File: config.mk
export PLATFORM = asap7
export DESIGN_NAME = mon_dff
export DESIGN_NICKNAME = d
export VERILOG_FILES = /design/src/rtl/mon_dff.sv
export SDC_FILE = /design/constraint.sdc
export NUM_CORES = 1
export LEC_CHECK = 0
export ABC_CLOCK_PERIOD_IN_PS = 360
export BUFFER_PORTS_ARGS = -buffer_cell BUFx2_ASAP7_75t_R
export CORE_ASPECT_RATIO = 0.5
export CORE_MARGIN = 1.2
export CORE_UTILIZATION = 50
export CORNER = BC
export DETAILED_ROUTE_END_ITERATION = 8
export MAX_ROUTING_LAYER = M5
export PLACE_DENSITY = 0.75
export SETUP_SLACK_MARGIN = 10.0
export SYNTH_ARGS = -nofsm -noshare
export SYNTH_HDL_FRONTEND = slang
export SYNTH_SLANG_ARGS = --single-unit
File: constraint.sdc
# times in ps, capacitances in fF
create_clock -name clk -period 360 [get_ports clk]
set_input_delay 18 -clock clk [delete_from_list [all_inputs] [get_ports clk]]
set_output_delay 18 -clock clk [all_outputs]
set_load 1 [all_outputs]
File: src/rtl/mon_dff.sv
// mon_dff: output-side monitor for a single-flop DUT.
//
// Follows the stimulus driver's apply strobe through a LATENCY-deep valid pipe.
// Samples the DUT output on the edge where the result is due, and buffers the
// samples in a first-word-fall-through FIFO that the scenario side drains.
//
// Ports:
//   clk        system clock, rising edge
//   rst        asynchronous active-low reset
//   clear      synchronous flush of pipe, FIFO, counters and sticky flag
//   in_valid   driver strobe: din is applied at this edge
//   dout       DUT output being monitored
//   rd_valid   FIFO head available
//   rd_ready   reader accepts head
//   rd_data    FIFO head value (first-word fall-through)
//   level      current FIFO occupancy
//   sample_cnt samples captured, wraps modulo 2^32
//   drop_cnt   samples dropped on a full FIFO, saturating
//   overflow   sticky, set on the first drop
//   idle       no pending pipe entries and FIFO empty (registered)
module mon_dff #(
   parameter int unsigned WIDTH   = 1,
   parameter int unsigned DEPTH   = 16,
   parameter int unsigned LATENCY = 1
) (
   input  logic                    clk,
   input  logic                    rst,
   input  logic                    clear,
   input  logic                    in_valid,
   input  logic [WIDTH-1:0]        dout,
   output logic                    rd_valid,
   input  logic                    rd_ready,
   output logic [WIDTH-1:0]        rd_data,
   output logic [$clog2(DEPTH):0]  level,
   output logic [31:0]             sample_cnt,
   output logic [15:0]             drop_cnt,
   output logic                    overflow,
   output logic                    idle
);

   localparam int unsigned AW = $clog2(DEPTH);

   logic [LATENCY-1:0] pipe_q, pipe_d;
   logic [WIDTH-1:0]   mem_q [DEPTH];
   logic [AW:0]        wptr_q, wptr_d, rptr_q, rptr_d;
   logic [31:0]        sample_cnt_q, sample_cnt_d;
   logic [15:0]        drop_cnt_q, drop_cnt_d;
   logic               overflow_q, overflow_d;
   logic               idle_q, idle_d;
   logic               tap, empty, full, pop, push, drop;

   always_comb begin
      // Shift towards the tap; stage 0 takes the fresh strobe.
      pipe_d    = pipe_q << 1;
      pipe_d[0] = in_valid;
      tap       = pipe_q[LATENCY-1];

      empty = (wptr_q == rptr_q);
      full  = (wptr_q[AW-1:0] == rptr_q[AW-1:0]) && (wptr_q[AW] != rptr_q[AW]);
      pop   = !empty && rd_ready;
      // A pop on a full FIFO frees the slot the concurrent push needs.
      push  = tap && (!full || pop);
      drop  = tap && full && !pop;

      wptr_d = wptr_q + {{AW{1'b0}}, push};
      rptr_d = rptr_q + {{AW{1'b0}}, pop};

      sample_cnt_d = sample_cnt_q + {31'd0, push};
      drop_cnt_d   = drop_cnt_q;
      if (drop && (drop_cnt_q != 16'hFFFF)) begin
         drop_cnt_d = drop_cnt_q + 16'd1;
      end
      overflow_d = overflow_q | drop;

      // Registered from next state so idle describes the state it is shown with.
      idle_d = (pipe_d == '0) && (wptr_d == rptr_d);
   end

   always_ff @(posedge clk or negedge rst) begin
      if (!rst) begin
         pipe_q       <= '0;
         wptr_q       <= '0;
         rptr_q       <= '0;
         sample_cnt_q <= '0;
         drop_cnt_q   <= '0;
         overflow_q   <= 1'b0;
         idle_q       <= 1'b1;
      end else if (clear) begin
         pipe_q       <= '0;
         wptr_q       <= '0;
         rptr_q       <= '0;
         sample_cnt_q <= '0;
         drop_cnt_q   <= '0;
         overflow_q   <= 1'b0;
         idle_q       <= 1'b1;
      end else begin
         pipe_q       <= pipe_d;
         wptr_q       <= wptr_d;
         rptr_q       <= rptr_d;
         sample_cnt_q <= sample_cnt_d;
         drop_cnt_q   <= drop_cnt_d;
         overflow_q   <= overflow_d;
         idle_q       <= idle_d;
      end
   end

   // Storage needs no reset: rd_data is forced to zero whenever the FIFO is empty.
   always_ff @(posedge clk) begin
      if (push && !clear) begin
         mem_q[wptr_q[AW-1:0]] <= dout;
      end
   end

   assign rd_valid   = !empty;
   assign rd_data    = empty ? '0 : mem_q[rptr_q[AW-1:0]];
   assign level      = wptr_q - rptr_q;
   assign sample_cnt = sample_cnt_q;
   assign drop_cnt   = drop_cnt_q;
   assign overflow   = overflow_q;
   assign idle       = idle_q;

endmodule

File: asap7_excerpts/config.mk
# From asap7/config.mk (excerpt)
# A value set with ?= is a default, which the design's own settings replace.
export DONT_USE_CELLS          = *x1p*_ASAP7* *xp*_ASAP7*
export DONT_USE_CELLS          += SDF* ICG*
export IO_PLACER_H             ?= M4
export IO_PLACER_V             ?= M5
export MIN_ROUTING_LAYER       ?= M2
export MIN_CLK_ROUTING_LAYER   ?= M4
export MAX_ROUTING_LAYER       ?= M7
File: asap7_excerpts/tech.lef
# From asap7/lef/asap7_tech_1x_201209.lef (excerpt)
LAYER M2
  TYPE ROUTING ;
  DIRECTION HORIZONTAL ;
  WIDTH 0.018 ;
  PITCH 0.045 0.036 ;
END M2
LAYER M3
  TYPE ROUTING ;
  DIRECTION VERTICAL ;
  PITCH 0.036 ;
  WIDTH 0.018 ;
END M3
LAYER M4
  TYPE ROUTING ;
  DIRECTION HORIZONTAL ;
  PITCH 0.048 ;
  WIDTH 0.024 ;
END M4
LAYER M5
  TYPE ROUTING ;
  DIRECTION VERTICAL ;
  PITCH 0.048 ;
  WIDTH 0.024 ;
END M5
LAYER M6
  TYPE ROUTING ;
  DIRECTION HORIZONTAL ;
  PITCH 0.064 ;
  WIDTH 0.032 ;
END M6
LAYER M7
  TYPE ROUTING ;
  DIRECTION VERTICAL ;
  PITCH 0.064 ;
  WIDTH 0.032 ;
  TYPE ROUTING ;
  DIRECTION VERTICAL ;
END M7
# From asap7/lef/asap7sc7p5t_28_R_1x_220121a.lef (excerpt)
SITE asap7sc7p5t
  CLASS CORE ;
  SIZE 0.054 BY 0.270 ;
END asap7sc7p5t
File: asap7_excerpts/setRC.tcl
# From asap7/setRC.tcl (excerpt)
# Resistance in kohm and capacitance in fF, per um of wire. Final timing uses extracted values instead.
set_layer_rc -layer M2 -resistance 4.62311E-02 -capacitance 1.84542E-01
set_layer_rc -layer M3 -resistance 3.63251E-02 -capacitance 1.53955E-01
set_layer_rc -layer M4 -resistance 2.03083E-02 -capacitance 1.89434E-01
set_layer_rc -layer M5 -resistance 1.93005E-02 -capacitance 1.71593E-01
set_layer_rc -layer M6 -resistance 1.18619E-02 -capacitance 1.76146E-01
set_layer_rc -layer M7 -resistance 1.25311E-02 -capacitance 1.47030E-01
set_wire_rc -signal -resistance 3.23151E-02 -capacitance 1.73323E-01
set_wire_rc -clock -resistance 5.13971E-02 -capacitance 1.44549E-01
File: asap7_excerpts/cells.lib
/* An excerpt, not the whole library; the values are those that the flow read. It holds, for a
   selection of cell families, the type with the most total area after synthesis of run 1. Some
   cells of the worst setup path after synthesis of run 1 are included. Some of that path's arcs
   have their delay table, with only the index points near the path's slews and loads. Of an arc's
   conditions, only those that set its delay on the path are kept. All files have the units and
   conditions of the first. Other cells, attributes and tables are omitted. */
/* asap7/lib/NLDM/asap7sc7p5t_AO_RVT_FF_nldm_211120.lib.gz */
library (asap7sc7p5t_AO_RVT_FF_nldm_211120) {
  delay_model : table_lookup;
  capacitive_load_unit (1,ff);
  leakage_power_unit : "1pW";
  time_unit : "1ps";
  voltage_unit : "1V";
  nom_temperature : 0;
  nom_voltage : 0.77;
  operating_conditions (PVT_0P77V_0C) {
    process : 1;
    temperature : 0;
    voltage : 0.77;
  }
  lu_table_template (delay_template_7x7_x1) {
    variable_1 : input_net_transition;
    variable_2 : total_output_net_capacitance;
  }
  cell (AO21x2_ASAP7_75t_R) {
    area : 0.10206;
    pin (Y) {
      direction : output;
      function : "(A1 * A2) + (B)";
      timing () {
        related_pin : "A1";
        timing_sense : positive_unate;
        timing_type : combinational;
        cell_fall (delay_template_7x7_x1) {
          index_1 ("10, 20, 40");
          index_2 ("2.88, 5.76");
          values ( \
            "21.3542, 25.482", \
            "24.496, 28.6071", \
            "29.7824, 33.9619" \
          );
        }
      }
    }
    pin (A1) {
      direction : input;
      capacitance : 0.619635;
    }
    pin (A2) {
      direction : input;
      capacitance : 0.635558;
    }
    pin (B) {
      direction : input;
      capacitance : 0.635811;
    }
  }
}
/* asap7/lib/NLDM/asap7sc7p5t_INVBUF_RVT_FF_nldm_220122.lib.gz */
library (asap7sc7p5t_INVBUF_RVT_FF_nldm_211120) {
  lu_table_template (delay_template_7x7_x1) {
    variable_1 : input_net_transition;
    variable_2 : total_output_net_capacitance;
  }
  cell (BUFx2_ASAP7_75t_R) {
    area : 0.0729;
    pin (Y) {
      direction : output;
      function : "A";
      timing () {
        related_pin : "A";
        timing_sense : positive_unate;
        timing_type : combinational;
        cell_fall (delay_template_7x7_x1) {
          index_1 ("5, 10, 20");
          index_2 ("2.88, 5.76, 11.52");
          values ( \
            "15.6055, 19.421, 26.363", \
            "17.2451, 21.0313, 27.9712", \
            "20.3794, 24.1683, 31.066" \
          );
        }
      }
    }
    pin (A) {
      direction : input;
      capacitance : 0.577042;
    }
  }
  cell (INVx1_ASAP7_75t_R) {
    area : 0.04374;
    leakage_power () {
      value : 32.6162;
    }
    pin (Y) {
      direction : output;
      function : "!A";
    }
    pin (A) {
      direction : input;
      capacitance : 0.683716;
    }
  }
}
/* asap7/lib/NLDM/asap7sc7p5t_OA_RVT_FF_nldm_211120.lib.gz */
library (asap7sc7p5t_OA_RVT_FF_nldm_211120) {
  lu_table_template (delay_template_7x7_x1) {
    variable_1 : input_net_transition;
    variable_2 : total_output_net_capacitance;
  }
  cell (OA211x2_ASAP7_75t_R) {
    area : 0.11664;
    pin (Y) {
      direction : output;
      function : "(A1 * B * C) + (A2 * B * C)";
      timing () {
        related_pin : "B";
        timing_sense : positive_unate;
        timing_type : combinational;
        when : "(A1 * A2 * C)";
        cell_fall (delay_template_7x7_x1) {
          index_1 ("10, 20");
          index_2 ("1.44, 2.88, 5.76");
          values ( \
            "27.1545, 30.0301, 34.6137", \
            "30.2822, 33.1619, 37.7473" \
          );
        }
      }
    }
    pin (A1) {
      direction : input;
      capacitance : 0.541166;
    }
    pin (A2) {
      direction : input;
      capacitance : 0.570419;
    }
    pin (B) {
      direction : input;
      capacitance : 0.437017;
    }
    pin (C) {
      direction : input;
      capacitance : 0.447261;
    }
  }
}
/* asap7/lib/NLDM/asap7sc7p5t_SIMPLE_RVT_FF_nldm_211120.lib.gz */
library (asap7sc7p5t_SIMPLE_RVT_FF_nldm_250407) {
  lu_table_template (delay_template_7x7) {
    variable_1 : input_net_transition;
    variable_2 : total_output_net_capacitance;
  }
  cell (AND3x1_ASAP7_75t_R) {
    area : 0.08748;
    cell_leakage_power : 64.4823;
    leakage_power () {
      value : 64.4823;
    }
    pin (Y) {
      direction : output;
      function : "(A * B * C)";
    }
    pin (A) {
      direction : input;
      capacitance : 0.653322;
    }
    pin (B) {
      direction : input;
      capacitance : 0.612447;
    }
    pin (C) {
      direction : input;
      capacitance : 0.645417;
    }
  }
  cell (AND4x1_ASAP7_75t_R) {
    area : 0.10206;
    pin (Y) {
      direction : output;
      function : "(A * B * C * D)";
      timing () {
        related_pin : "B";
        timing_sense : positive_unate;
        timing_type : combinational;
        cell_fall (delay_template_7x7) {
          index_1 ("5, 10");
          index_2 ("0.72, 1.44");
          values ( \
            "10.9878, 12.9142", \
            "12.6618, 14.5908" \
          );
        }
      }
    }
    pin (A) {
      direction : input;
      capacitance : 0.65759;
    }
    pin (B) {
      direction : input;
      capacitance : 0.613859;
    }
    pin (C) {
      direction : input;
      capacitance : 0.612111;
    }
    pin (D) {
      direction : input;
      capacitance : 0.630056;
    }
  }
  cell (NAND2x1_ASAP7_75t_R) {
    area : 0.08748;
    cell_leakage_power : 73.0228;
    leakage_power () {
      value : 73.0228;
    }
    pin (Y) {
      direction : output;
      function : "(!A) + (!B)";
    }
    pin (A) {
      direction : input;
      capacitance : 1.07898;
    }
    pin (B) {
      direction : input;
      capacitance : 1.08055;
    }
  }
  cell (OR4x2_ASAP7_75t_R) {
    area : 0.11664;
    pin (Y) {
      direction : output;
      function : "(A) + (B) + (C) + (D)";
      timing () {
        related_pin : "B";
        timing_sense : positive_unate;
        timing_type : combinational;
        cell_fall (delay_template_7x7) {
          index_1 ("5, 10, 20");
          index_2 ("2.88, 5.76, 11.52");
          values ( \
            "33.1507, 38.3997, 46.9631", \
            "34.1029, 39.3493, 47.9398", \
            "36.2135, 41.4584, 50.0531" \
          );
        }
      }
    }
    pin (A) {
      direction : input;
      capacitance : 0.656953;
    }
    pin (B) {
      direction : input;
      capacitance : 0.61397;
    }
    pin (C) {
      direction : input;
      capacitance : 0.611683;
    }
    pin (D) {
      direction : input;
      capacitance : 0.629715;
    }
  }
}
/* asap7/lib/NLDM/asap7sc7p5t_SEQ_RVT_FF_nldm_220123.lib */
library (asap7sc7p5t_SEQ_RVT_FF_nldm_220123) {
  lu_table_template (delay_template_7x7) {
    variable_1 : input_net_transition;
    variable_2 : total_output_net_capacitance;
  }
  cell (DFFASRHQNx1_ASAP7_75t_R) {
    area : 0.37908;
    leakage_power () {
      value : 190.671;
    }
    pin (QN) {
      direction : output;
      function : "IQN";
      timing () {
        related_pin : "CLK";
        timing_sense : non_unate;
        timing_type : rising_edge;
        cell_rise (delay_template_7x7) {
          index_1 ("5, 10, 20");
          index_2 ("0.72, 1.44, 2.88");
          values ( \
            "36.9439, 40.4758, 46.3054", \
            "38.459, 42.001, 47.8334", \
            "41.1668, 44.7092, 50.5411" \
          );
        }
      }
    }
    pin (CLK) {
      direction : input;
      capacitance : 0.503152;
    }
    pin (D) {
      direction : input;
      capacitance : 0.623429;
    }
    pin (RESETN) {
      direction : input;
      capacitance : 0.802909;
    }
    pin (SETN) {
      direction : input;
      capacitance : 1.16446;
    }
    ff (IQN,IQNN) {
      clear : "!SETN";
      clocked_on : "CLK";
      next_state : "!D";
      preset : "!RESETN";
    }
  }
}
Word-level counts from Yosys, hierarchy flattened
Memories as Yosys holds them, arrays and structs flattened.
Cells that the tools add are included.

cells by class
  eq/ne operators = 5
  add/subtract/negate cells = 5
  muxes and demuxes = 11
  bitwise logic cells = 2
  reduce and logical (&&, ||, !) cells = 14

operators with widths
  operator                                        count
  adder 32 x 1 -> 32 bit                          1
  two-way mux 16 bit                              2
  two-way mux 32 bit                              1
  adder 16 x 1 -> 16 bit (second input constant)  1
  != test 16 bit (second input constant)          1
  adder 5 x 1 -> 5 bit                            2
  == test 5 bit                                   2
  two-way mux 5 bit                               2
  logical AND 1 bit                               8
  two-way mux 1 bit                               6
  subtractor 5 bit                                1
  == test 4 bit                                   1
  logical NOT 1 bit                               4
  nonzero test 2 bit                              1
  logical OR 1 bit                                1
  != test 1 bit                                   1
  inverter 1 bit                                  1
  OR 1 bit                                        1

word-level totals
  bits in writable memories = 16
  register bits = 61
  memories kept = 1

memories
  name   words  bits a word  rd ports  clocked after Yosys merged registers in  write ports  RTL line  text
  mem_q  16     1            1         0                                        1            44        logic [WIDTH-1:0] mem_q [DEPTH];

Logic depth before layout (Yosys ltp)
Gate-level depths: netlist of run 1.

  depth after elaboration = 9
  depth in mapped cells = 10

Least setup slack after synthesis of run 1
Ideal clock, no wire load.

  kind = flip-flop to flip-flop
  start point = register wptr_q[1]
  end point = register sample_cnt_q[26] (netlist: sample_cnt[26])
  setup slack = 54.5 ps
  clock period less this slack = 305.5 ps
  stages on the path, launching flop included = 11
  setup time = 5.9 ps
  arrival time = 299.5 ps
  path buffers = 3
  cell sequence = DFFASRHQNx1 -> BUFx2 -> XNOR2x2 -> AND4x1 -> BUFx2 -> AO21x2 -> OR4x1 -> BUFx6f -> OR4x2 -> OR5x1 -> OA211x2

on the way
  longest elaborated chain between the ends = 7
  elaborated cells between the ends (all ways) = 10

ends and longest elaborated chain
  element                                                 RTL line  text
  from (decl)                                             45        logic [AW:0] wptr_q, wptr_d, rptr_q, rptr_d;
  from (signal assigned)                                  98        wptr_q <= wptr_d;
  == test 5 bit or == test 4 bit (tied branches)          58, 59
  logical NOT 1 bit or logical AND 1 bit (tied branches)  60, 59
  logical AND 1 bit or logical NOT 1 bit (tied branches)  60, 62
  logical OR 1 bit *                                      62        push = tap && (!full || pop);
  logical AND 1 bit *                                     62
  adder 32 x 1 -> 32 bit *                                68        sample_cnt_d = sample_cnt_q + {31'd0, push};
  two-way mux 32 bit *                                    88        end else if (clear) begin
  to (signal assigned)                                    100       sample_cnt_q <= sample_cnt_d;
  to (decl)                                               46        logic [31:0] sample_cnt_q, sample_cnt_d;

Every way passes the cells marked *; elsewhere a longest branch is shown, timed or not.
A chain may end at the register's enable or synchronous reset.

Final worst setup path of run 1
  start point = register sample_cnt_q[7] (netlist: sample_cnt[7])
  end point = register sample_cnt_q[26] (netlist: sample_cnt[26])

on the way
  longest elaborated chain between the ends = 2

ends and longest elaborated chain
  element                 RTL line
  adder 32 x 1 -> 32 bit  68
  two-way mux 32 bit      88

Every way passes these cells.

The excerpt's cells in the synthesized netlist of run 1
instances and area
  cell type                      count  total area (µm²)
  DFFASRHQNx1                    61     23.124
  AND3x1                         48     4.199
  INVx1                          76     3.324
  NAND2x1                        35     3.062
  BUFx2                          22     1.604
  OA211x2                        13     1.516
  AND4x1                         7      0.714
  OR4x2                          2      0.233
  AO21x2                         1      0.102
  types not in the excerpt (23)  206    25.471
  all cells                      471    63.350

Worst setup path after synthesis of run 1, arc by arc
Ideal clock, no wire load.

start of the path
  kind = flip-flop to flip-flop
  clock arrival at the launching flip-flop = 0.0 ps

arc by arc
  cell type    arc        transitions   slew at the input (ps)  load capacitance (fF)  arc delay (ps)  output arrival (ps)
  DFFASRHQNx1  CLK to QN  rise to rise  0.0                     2.62                   43.7            43.7
  BUFx2        A to Y     rise to rise  25.8                    6.37                   25.4            69.1
  XNOR2x2      B to Y     rise to fall  22.1                    1.26                   27.6            96.8
  AND4x1       B to Y     fall to fall  8.2                     0.58                   11.7            108.4
  BUFx2        A to Y     fall to fall  5.7                     5.72                   19.6            128.0
  AO21x2       A1 to Y    fall to fall  17.2                    4.09                   25.3            153.4
  OR4x1        B to Y     fall to fall  14.9                    1.33                   28.2            181.5
  BUFx6f       A to Y     fall to fall  13.5                    6.88                   16.6            198.1
  OR4x2        B to Y     fall to fall  9.4                     4.63                   37.2            235.3
  OR5x1        E to Y     fall to fall  20.5                    1.43                   37.0            272.3
  OA211x2      B to Y     fall to fall  15.5                    0.62                   27.2            299.5

end of the path
  arrival time = 299.5 ps
  required time = 354.1 ps
  setup slack = 54.5 ps

==> results of run 1 <==
==> synthesized netlist by cell type <==
master       count
NAND2x1         35
INVx1           76
AOI22x1          1
DFFASRHQNx1     61
OR2x4            2
NAND3x1          2
AND2x2          26
OAI21x1         15
OA21x2           4
BUFx2           22
AO211x2          1
AOI211x1         3
TIEHIx1          1
NOR2x1          20
AO21x1          20
FAx1             3
OR4x2            2
OR3x1           28
OR2x2           10
AND3x1          48
AND4x1           7
DFFHQNx1        16
AO31x2           1
AO21x2           1
AOI21x1          9
XOR2x2           6
XNOR2x2         17
NOR3x1           2
OR4x1            9
OR5x1            8
BUFx6f           2
OA211x2         13
==> worst register-to-register path, stage by stage, from the launching register on <==
cell,delay (ps)
DFFASRHQNx1,55
OR5x1,40
OR5x1,40
OR2x2,21
OR4x1,47
OR4x2,47
OR5x1,38
OA211x2,28
==> logic make-up (layout without fill, tap and decap cells) <==
family | Yosys count | in the layout
other | 1 | 61
AND/OR/NAND/NOR | 199 | 199
adder cells (fa/ha/maj) | 3 | 3
AO/OA/AOI/OAI | 68 | 68
flip-flops | 77 | 77
XOR/XNOR | 23 | 23
buffers and inverters | 100 | 169
==> what timing repair did <==
| item | 4_1_cts | 5_1_grt |
|---|---|---|
| hold buffers | 5 | 1 |
| endpoints found under the hold margin | 58 | 1 |
| setup endpoints to repair | 0 | 0 |
==> cell type report <==
| type | count | area [sq um] | area share (%) |
|---|---|---|---|
| clock buffer | 11 | 1.59 | 2.15 |
| clock inverter | 5 | 0.933 | 1.26 |
| inverter | 76 | 3.32 | 4.49 |
| multi-input combinational | 293 | 30.3 | 41.0 |
| sequential | 77 | 27.8 | 37.6 |
| tap | 56 | 1.63 | 2.21 |
| tie | 61 | 2.67 | 3.61 |
| timing repair buffer | 77 | 5.74 | 7.77 |
==> power by group through the flow <==
| stage | clock network [W] | registers, W | logic, W |
|---|---|---|---|
| 3_3_place_gp | 0 | 0.000230 | 0.0000899 |
| 3_5_place_dp | 0 | 0.000230 | 0.0000899 |
| 4_1_cts | 0.000261 | 0.000223 | 0.0000914 |
| 2_1_floorplan | 0 | 0.000228 | 0.0000738 |
| 6_report | 0.000258 | 0.000223 | 0.0000916 |
| 5_1_grt | 0.000270 | 0.000223 | 0.0000964 |
==> per-stage QoR <==
step	hold slack, ps	cell area (sq um)	setup WS, ps	instances	power (W)
4_1_cts	0.703	73.9	41.8	655	0.000575
3_3_place_gp	34.1	71.0	48.2	634	0.000320
5_1_grt	1.60	74.0	34.6	656	0.000590
2_1_floorplan	-7.79	66.0	54.5	531	0.000302
6_report	-0.637	74.0	40.7	656	0.000572
3_5_place_dp	34.0	71.0	43.6	634	0.000320
==> routing by layer <==
layer / global-route usage [%] / wire length (microns)
M7: - / 0
M5: 2.41 / 45
M6: - / 0
M2: 19.0 / 490
M3: 14.1 / 541
M4: 2.45 / 92
==> flip-flops by register name (all words and copies together) (netlist names) <==
register,flops
sample_cnt,32
drop_cnt,16
mem_q,16
rptr_q,5
wptr_q,5
idle,1
overflow,1
pipe_q,1
==> worst paths after layout <==
path | cells past startpoint | endpoint | slack [ps]
max | 7 | sample_cnt[26]$_DFF_PN0_ | 41
min | 2 | sample_cnt[23]$_DFF_PN0_ | -0.6
max reg2reg | 7 | sample_cnt[26]$_DFF_PN0_ | 41
min reg2reg | 1 | mem_q[1]$_DFFE_PP_ | 35
max in group asynchronous | 3 | drop_cnt[8]$_DFFE_PN0P_ | 274
min in group clk | 3 | drop_cnt[15]$_DFFE_PN0P_ | 3
==> qor.yml, run 1 <==
timing.rr.start: "sample_cnt[7]$_DFF_PN0_"
cp.buffers_inverters: 0
fill_cells: 680
ys_seq_area_share_pct: 43.9
cts_resized: 0
endpoint_kind: "flip-flop"
cts_made_buffers: 9
power_frac_comb_pct: 16.0
utilization_pct: 61.6
synth_seq_cells: 77
hpwl_microns: 870
grt-ovfl-total: 0
cts_buffer_depth: 2
drtPass1Iterations: 4
finalCriticalPeriod_ps: 319
die_h_microns: 10.4
synth-xor-area-share_pct: 5.82
synth_comb_area_leader: "simple AND/OR/NAND/NOR gates"
sequentialPowerShare_pct: 38.9
finalSetupViolCount: 0
track_usage_pct: 10.0
setup_tns_ps: 0
drive_gt1_share_pct: 29.3
diodes: 0
rsz0062_at_grt: "no"
cts_root_buffer: "BUFx4"
violations: "negative hold slack"
cts.clk_slew.worst_paths_ps: 23
synth.avg_cell_area_sq_um: 0.135
yosysWarnings: 1
power.density_nw_per_um2: 7740
worst_setup_path_start_kind: "flip-flop"
synth_area_sq_um: 63.4
period_share_pct: 88.7
swShare_pct: 33.3
skew_ps: 4.58
final_cell_mix: "INVx1 (76), BUFx2 (68), DFFASRHQNx1 (61), TIEHIx1 (61), AND3x1 (48)"
wire_per_inst_microns: 1.78
status: "finished, violations left"
crit_family: "simple AND/OR/NAND/NOR gates"
postCtsSetupRepairBufs: 0
synth_compound_area_share_pct: 12.2
io_buffers: 62
synth.distinct_cells: 32
htree_levels: 3
layout_commonest_cell: "INVx1"
final_max_slew_viol_count: 0
p_int_w: 0.000382
route.detailed.drc: 0
worst_pin_slew_ps: 146
gp_congestion: 0.594
synth_top_area_cell: "DFFASRHQNx1"
die_width_microns: 18.3
ios: 63
critical_path.max_fanout: 10
fp.dieArea_sq_um: 190
num_vias: 4461
initial_core_util_pct: 52.8
synthSimpleGateAreaFrac_pct: 28.9
cp_common_cell: "OR5x1"
postRouteAntennaNets: 0
yosys.area_share.adder_pct: 0.967
synth_top_area_share_pct: 36.5
drt_iter0_markers: 128
hp-class: "in2async"
clock_latency_ps: 50
critical_path_arrival_ps: 364
syn2layout_area_growth_pct: 16.8
netSwitchingPower_w: 0.000191
p_leak_nw: 38.9
grt_max_degree: 53
core.rowCount: 28
synth_cells: 471
synthTopCellsByArea: "DFFASRHQNx1 (37%), DFFHQNx1 (7.4%), AND3x1 (6.6%)"
wirelength_mm: 1.17
drv_cap: 0
cts.sinks: 77
clockPowerShare_pct: 45.1
slowest_delay_ps: 55
grt_pass1_vias: 4100
core_sq_um: 120
timing_hold_violations_final: 3
ir_drop_v: 0.00469
required_ps: 405
grt_pass1_wl_mm: 1.95
crit_chain: "OR5x1, OR5x1, OR2x2, OR4x1, OR4x2, OR5x1, OA211x2"
cts_tree: "done"
path_class: "reg2reg"
fmax_ghz: 3.13
crit_slowest_cell: "DFFASRHQNx1"
nets: 604
hold_ws_ps: -0.637
via_per_inst: 6.80
relSlewSlack_pct: 54.3
critPathLaunch: "sample_cnt[7]$_DFF_PN0_"
Power figures use the tool's default switching activity.
==> run 2, diff against run 1 <==
--- a/config.mk
+++ b/config.mk
@@ -5,10 +5,10 @@
 export SDC_FILE = /design/constraint.sdc
 export NUM_CORES = 1
 export LEC_CHECK = 0
-export ABC_CLOCK_PERIOD_IN_PS = 360
+export ABC_AREA = 1
 export BUFFER_PORTS_ARGS = -buffer_cell BUFx2_ASAP7_75t_R
 export CORE_ASPECT_RATIO = 0.5
-export CORE_MARGIN = 1.2
+export CORE_MARGIN = 1
 export CORE_UTILIZATION = 50
 export CORNER = BC
 export DETAILED_ROUTE_END_ITERATION = 8
==> run 2 against run 1 <==
Net effect: the flow now finishes without violations; global-route usage is 1.1 points higher; combinational power is 39% higher; core utilization is 1.8 points lower; hold slack gained 5.1 ps; critical path depth unchanged; flip-flop and latch count unchanged; clock-buffer cell count increased by 1; clock skew fell by 1.4 ps; register-to-register slack gained 33 ps; critical endpoint is now level[4]; largest cell class unchanged; highest routed layer unchanged.
==> qor.yml, run 2 <==
cts_buffer_depth: 2  # unchanged
nets: 630  # +4.3%
p_int_w: 0.000398  # +4.4%
utilization_pct: 59.9  # -1.8 points
syn2layout_area_growth_pct: 15.0
r2r_end: "sample_cnt[16]$_DFF_PN0_"
cts_resized: 0  # unchanged
postRouteAntennaNets: 0  # unchanged
track_usage_pct: 11.1  # +1.1 points
synth.avg_cell_area_sq_um: 0.132  # -1.7%
num_vias: 4668  # +4.6%
path_class: "reg2out"
period_share_pct: 84.2  # -4.5 points
htree_levels: 3  # unchanged
layout_commonest_cell: "INVx1"
yosysWarnings: 1  # unchanged
synthTopCellsByArea: "DFFASRHQNx1 (35%), AO21x1 (7.7%), NOR2x1 (7.6%)"
required_ps: 342  # -63 ps
synth_seq_cells: 77  # unchanged
relSlewSlack_pct: 55.5  # +1.2 points
wirelength_mm: 1.25  # +6.6%
async_reset_ff_share_pct: 79.2  # unchanged
drv_cap: 0  # unchanged
worst_setup_path_start_kind: "flip-flop"
skew_ps: 3.19  # -1.39 ps
power.density_nw_per_um2: 7850  # +1.5%
crit_path_end: "level[4]"
worst_pin_slew_ps: 142  # -3.74 ps
synth-main-ff-cell: "DFFASRHQNx1"
wire_per_inst_microns: 1.82  # +2.2%
timing.rr.start: "rptr_q[1]$_DFF_PN0_"
ys_seq_area_share_pct: 42.2  # -1.6 points
core_sq_um: 126  # +5.3%
critical_path_arrival_ps: 285  # -79 ps
final_cell_mix: "INVx1 (80), BUFx2 (67), DFFASRHQNx1 (61), TIEHIx1 (61), AO21x1 (58)"
synth_top_area_cell: "DFFASRHQNx1"
hpwl_microns: 929  # +6.9%
endpoint_kind: "primary output"
grt_pass1_wl_mm: 2.02  # +3.5%
die_width_microns: 18.2  # -0.51%
hold_ws_ps: 4.43  # +5.07 ps
cts.clk_slew.worst_paths_ps: 20  # -3 ps
postCtsSetupRepairBufs: 0  # unchanged
finalCriticalPeriod_ps: 303  # -16.1 ps
cts.sinks: 77  # unchanged
clockPowerShare_pct: 40.2  # -4.9 points
netSwitchingPower_w: 0.000196  # +2.7%
netlist_top_cells_count: "INVx1 (80), DFFASRHQNx1 (61), AO21x1 (58), NOR2x1 (57), AND3x1 (46)"
gp_congestion: 0.655  # +10%
io_buffers: 62  # unchanged
cts_tree: "done"
diodes: 0  # unchanged
synth.distinct_cells: 33  # +3.1%
p_leak_nw: 38.1  # -2.0%
clock_latency_ps: 48  # -2 ps
ios: 63  # unchanged
synthMostInstantiatedCell: "INVx1"
synth_cells: 498  # +5.7%
grt_max_degree: 43  # -19%
power_frac_comb_pct: 21.3  # +5.3 points
ir_drop_v: 0.00377  # -20%
rsz0062_at_grt: "no"
drt_iter0_markers: 140  # +9.4%
grt_pass1_vias: 4384  # +6.9%
timing_hold_violations_final: 0  # -3
synth_area_sq_um: 65.8  # +3.9%
status: "finished, final reports clean"
drtPass1Iterations: 3  # -1
final_max_slew_viol_count: 0  # unchanged
critPathLaunch: "rptr_q[1]$_DFF_PN0_"
reg2reg_setup_slack_ps: 74  # +33 ps
via_per_inst: 6.82  # +0.36%
swShare_pct: 33.0  # -0.38 points
route.detailed.drc: 0  # unchanged
core.rowCount: 29  # +3.6%
finalSetupViolCount: 0  # unchanged
die_h_microns: 10.1  # -2.4%
hp-class: "in2async"
drive_gt1_share_pct: 22.7  # -6.6 points
place_ws_ps: 79.3  # +35.6 ps
largest_reg_flops: 32  # unchanged
finalWorstSetupSlack_ps: 56.8  # +16.1 ps
synth_top_area_share_pct: 35.1  # -1.4 points
cts_made_buffers: 9  # unchanged
fp.dieArea_sq_um: 184  # -2.9%
cts_root_buffer: "BUFx4"
sequentialPowerShare_pct: 38.4  # -0.5 points
setup_tns_ps: 0  # unchanged
grt-ovfl-total: 0  # unchanged
finalPower_w: 0.000594  # +3.8%
critical_path.max_fanout: 10  # unchanged
fmax_ghz: 3.30  # +5.3%
rr_worst_depth: 11  # +4
initial_core_util_pct: 52.1  # -0.72 points
-- run 2: cell count changes in the layout (fill, tap and decap cells not counted), sizes merged, moves of 13 or more --
cell / previous run / this run
NOR2: 20 / 62
AOI21: 9 / 23
AO21: 21 / 58
AND2: 26 / 11
XNOR2: 17 / 4
OR3: 28 / 0
-- run 2: worst max-delay path, stage by stage (launching register included) --
cell and delay (ps):
DFFASRHQNx1 71, INVx1 40, FAx1 24, INVx1 14
FAx1 20, FAx1 24, XOR2x2 31, BUFx2 13
-- run 2: final cells by class --
cell class,instances,area (sq um)
Clock buffer,12,1.66
Clock inverter,4,0.262
Fill cell,690,50.7
Inverter,80,3.50
Multi-Input combinational cell,322,33.0
Sequential cell,77,27.8
Tap cell,58,1.69
Tie cell,61,2.67
Timing Repair Buffer,70,5.16
-- run 2: kinds of logic (layout without fill, tap and decap cells) --
group | after synthesis | after routing | share of synthesized area [%]
xor+xnor | 20 | 20 | 4.87
fa+ha+maj | 3 | 3 | 0.930
compound gates | 106 | 106 | 16.3
simple gates | 193 | 193 | 28.0
flops | 77 | 77 | 42.2
other cells | 1 | 61 | 0.0665
buf+inv | 98 | 166 | 7.62
-- run 2: what timing repair did --
item | in CTS | in global routing
endpoints found under the setup margin | 0 | 0
endpoints found under the hold margin | 30 | 0
hold buffers | 4 | 0
-- run 2: power by group through the flow --
| stage | registers [W] | logic [W] | clock network (W) |
|---|---|---|---|
| 6_report | 0.000228 | 0.000127 | 0.000239 |
| 5_1_grt | 0.000229 | 0.000133 | 0.000250 |
| 4_1_cts | 0.000228 | 0.000127 | 0.000242 |
| 3_5_place_dp | 0.000236 | 0.000125 | 0 |
| 3_3_place_gp | 0.000235 | 0.000124 | 0 |
| 2_1_floorplan | 0.000233 | 0.000103 | 0 |
-- run 2: worst min-delay path by stage --
stage	start	endpoint	slack, ps	cells after the start
after floorplan	rst	idle$_DFF_PN1_	-8	0
after global placement	in_valid	pipe_q$_DFF_PN0_	34	2
after detailed placement	in_valid	pipe_q$_DFF_PN0_	34	2
after CTS	in_valid	pipe_q$_DFF_PN0_	5	4
after global routing	in_valid	pipe_q$_DFF_PN0_	4	4
final	rst	drop_cnt[1]$_DFFE_PN0P_	4	2
-- run 2: per-layer routing --
layer | vias to the layer above | track usage, % | wire length (microns)
M3 | 259 | 16.7 | 589
M2 | 2563 | 19.8 | 507
M1 | 1791 | - | -
M4 | 55 | 2.84 | 106
M7 | - | - | 0
M5 | 0 | 2.60 | 43
M6 | 0 | - | 0
-- run 2: through the flow --
stage,instance area (sq um),std cells
after global routing,75.7,684
after floorplan,68.4,558
after global placement,73.5,664
after CTS,75.7,684
after detailed placement,73.5,664
final,75.7,684
==> run 3, diff against run 2 <==
==> constraint.sdc (replaced) <==
# times in ps, capacitances in fF
create_clock -name clk -period 300 [get_ports clk]
set_input_delay 15 -clock clk [delete_from_list [all_inputs] [get_ports clk]]
set_output_delay 15 -clock clk [all_outputs]
set_load 1 [all_outputs]
==> run 3 against run 2 <==
Net effect: cell area grew 1.1%; first-iteration DRC count shrank 23%; clock-buffer cell count is the same; clock power grew 15%; flip-flop and latch count is the same; total power grew 18%.
==> qor.yml, run 3 (synthesis results as in run 2) <==
power_frac_comb_pct: 22.3  # +1.0 points
initial_core_util_pct: 52.1  # unchanged
cts_root_buffer: "BUFx4"
sequentialPowerShare_pct: 38.7  # +0.3 points
ir_drop_v: 0.00365  # -3.2%
route.detailed.drc: 0  # unchanged
core_sq_um: 126  # unchanged
clock_latency_ps: 48  # about the same
cts_tree: "done"
wirelength_mm: 1.26  # +0.80%
drt_iter0_markers: 108  # -23%
nets: 641  # +1.7%
path_class: "reg2out"
worst_pin_slew_ps: 85.2  # -57.3 ps
die_width_microns: 18.2  # unchanged
fmax_ghz: 3.61
hpwl_microns: 946  # +1.8%
largest_reg_flops: 32  # unchanged
core.rowCount: 29  # unchanged
layout_commonest_cell: "INVx1"
finalCriticalPeriod_ps: 277
gp_congestion: 0.628  # -4.2%
grt_max_degree: 31  # -28%
grt-ovfl-total: 0  # unchanged
required_ps: 285  # -57 ps
rsz0062_at_grt: "no"
finalSetupViolCount: 0  # unchanged
critical_path.max_fanout: 11  # +1
cts.sinks: 77  # unchanged
drtPass1Iterations: 4  # +1
p_leak_nw: 38.9  # +2.2%
timing_hold_violations_final: 0  # unchanged
critical_path_arrival_ps: 262  # -23 ps
finalWorstSetupSlack_ps: 22.7  # -34.1 ps
diodes: 0  # unchanged
postRouteAntennaNets: 0  # unchanged
hp-class: "in2reg"
ios: 63  # unchanged
grt_pass1_wl_mm: 2.04  # +1.0%
relSlewSlack_pct: 73.4  # +18 points
crit_chain: "BUFx3, NOR2x1, FAx1, INVx1, FAx1, FAx1, XOR2x2, BUFx2"
syn2layout_area_growth_pct: 16.2
setup_tns_ps: 0  # unchanged
clockPowerShare_pct: 39.0  # -1.2 points
worst_setup_path_start_kind: "flip-flop"
period_share_pct: 92.4
num_vias: 4648  # -0.43%
fp.dieArea_sq_um: 184  # unchanged
drive_gt1_share_pct: 24.3  # +1.6 points
power.density_nw_per_um2: 9190  # +17%
cts_buffer_depth: 2  # unchanged
final_cell_mix: "INVx1 (78), BUFx2 (72), DFFASRHQNx1 (61), TIEHIx1 (61), AO21x1 (58)"
slowest_delay_ps: 54  # -17 ps
cp_common_cell: "FAx1"
place_ws_ps: 38.1  # -41.2 ps
io_buffers: 62  # unchanged
die_h_microns: 10.1  # unchanged
swShare_pct: 34.4  # +1.4 points
endpoint_kind: "primary output"
netSwitchingPower_w: 0.000241  # +23%
finalPower_w: 0.000703  # +18%
grt_pass1_vias: 4367  # -0.39%
track_usage_pct: 11.3  # +0.15 points
htree_levels: 3  # unchanged
cts.clk_slew.worst_paths_ps: 18  # -2 ps
utilization_pct: 60.5  # +0.63 points
final_max_slew_viol_count: 0  # unchanged
status: "finished, final reports clean"
crit_slowest_cell: "DFFASRHQNx1"
p_int_w: 0.000461  # +16%
skew_ps: 3.63  # +0.438 ps
cts_made_buffers: 9  # unchanged
wire_per_inst_microns: 1.81  # -0.79%
drv_cap: 0  # unchanged
via_per_inst: 6.69  # -2.0%
-- run 3: per-stage QoR --
stage	hold WS, ps	cell area [sq um]	cells
detailed placement	30.8	73.9	669
floorplan	-10.8	68.4	558
finish	3.29	76.5	695
global placement	30.5	73.9	669
global route	1.32	76.5	695
CTS	1.99	76.5	695
-- run 3: path summary, 6_finish.rpt --
kind	from	slack, ps	cells after the start	to
worst max-delay path	rptr_q[0]$_DFF_PN0_	23	8	level[4]
worst min-delay path	in_valid	3	4	pipe_q$_DFF_PN0_
worst max register to register	rptr_q[2]$_DFF_PN0_	30	9	sample_cnt[27]$_DFF_PN0_
worst min register to register	sample_cnt[17]$_DFF_PN0_	39	1	sample_cnt[17]$_DFF_PN0_
max in group asynchronous	rst	233	5	sample_cnt[9]$_DFF_PN0_
min in group asynchronous	rst	7	4	sample_cnt[28]$_DFF_PN0_
-- run 3: final cells by class --
type | instances | area, sq um
Tap cell | 58 | 1.69
Clock inverter | 4 | 0.350
Inverter | 80 | 3.53
Fill cell | 668 | 49.9
Multi-Input combinational cell | 322 | 33.0
Tie cell | 61 | 2.67
Sequential cell | 77 | 27.8
Clock buffer | 12 | 1.46
Timing Repair Buffer | 81 | 6.05
-- run 3: routing by layer --
metal  GRT usage, %  vias to the layer above  wire length (microns)
M1                -                     1814                      -
M2             20.0                     2554                    500
M3             17.4                      232                    612
M4             2.88                       48                    108
M5             2.12                        0                     37
M6                -                        0                      0
M7                -                        -                      0
-- run 3: repair_timing --
action,CTS,global route
setup endpoints to repair,1,1
setup buffers,1,0
endpoints found under the hold margin,52,0
resized for setup,1,1
hold buffers,9,0
cloned,0,0
pin swaps,0,0
-- run 3: critical path: cells and delay by family, from the launching register on --
family                   cells  cell delay (ps)
adder cells (fa/ha/maj)      3               61
AND/OR/NAND/NOR              1               16
flip-flops                   1               54
XOR/XNOR                     1               29
buffers and inverters        3               52
-- run 3: power groups by stage --
stage          logic (W)  clock network [W]  registers [W]
2_1_floorplan   0.000123                  0       0.000280
3_3_place_gp    0.000151                  0       0.000282
3_5_place_dp    0.000152                  0       0.000282
4_1_cts         0.000156           0.000277       0.000272
5_1_grt         0.000164           0.000289       0.000273
6_report        0.000157           0.000274       0.000272
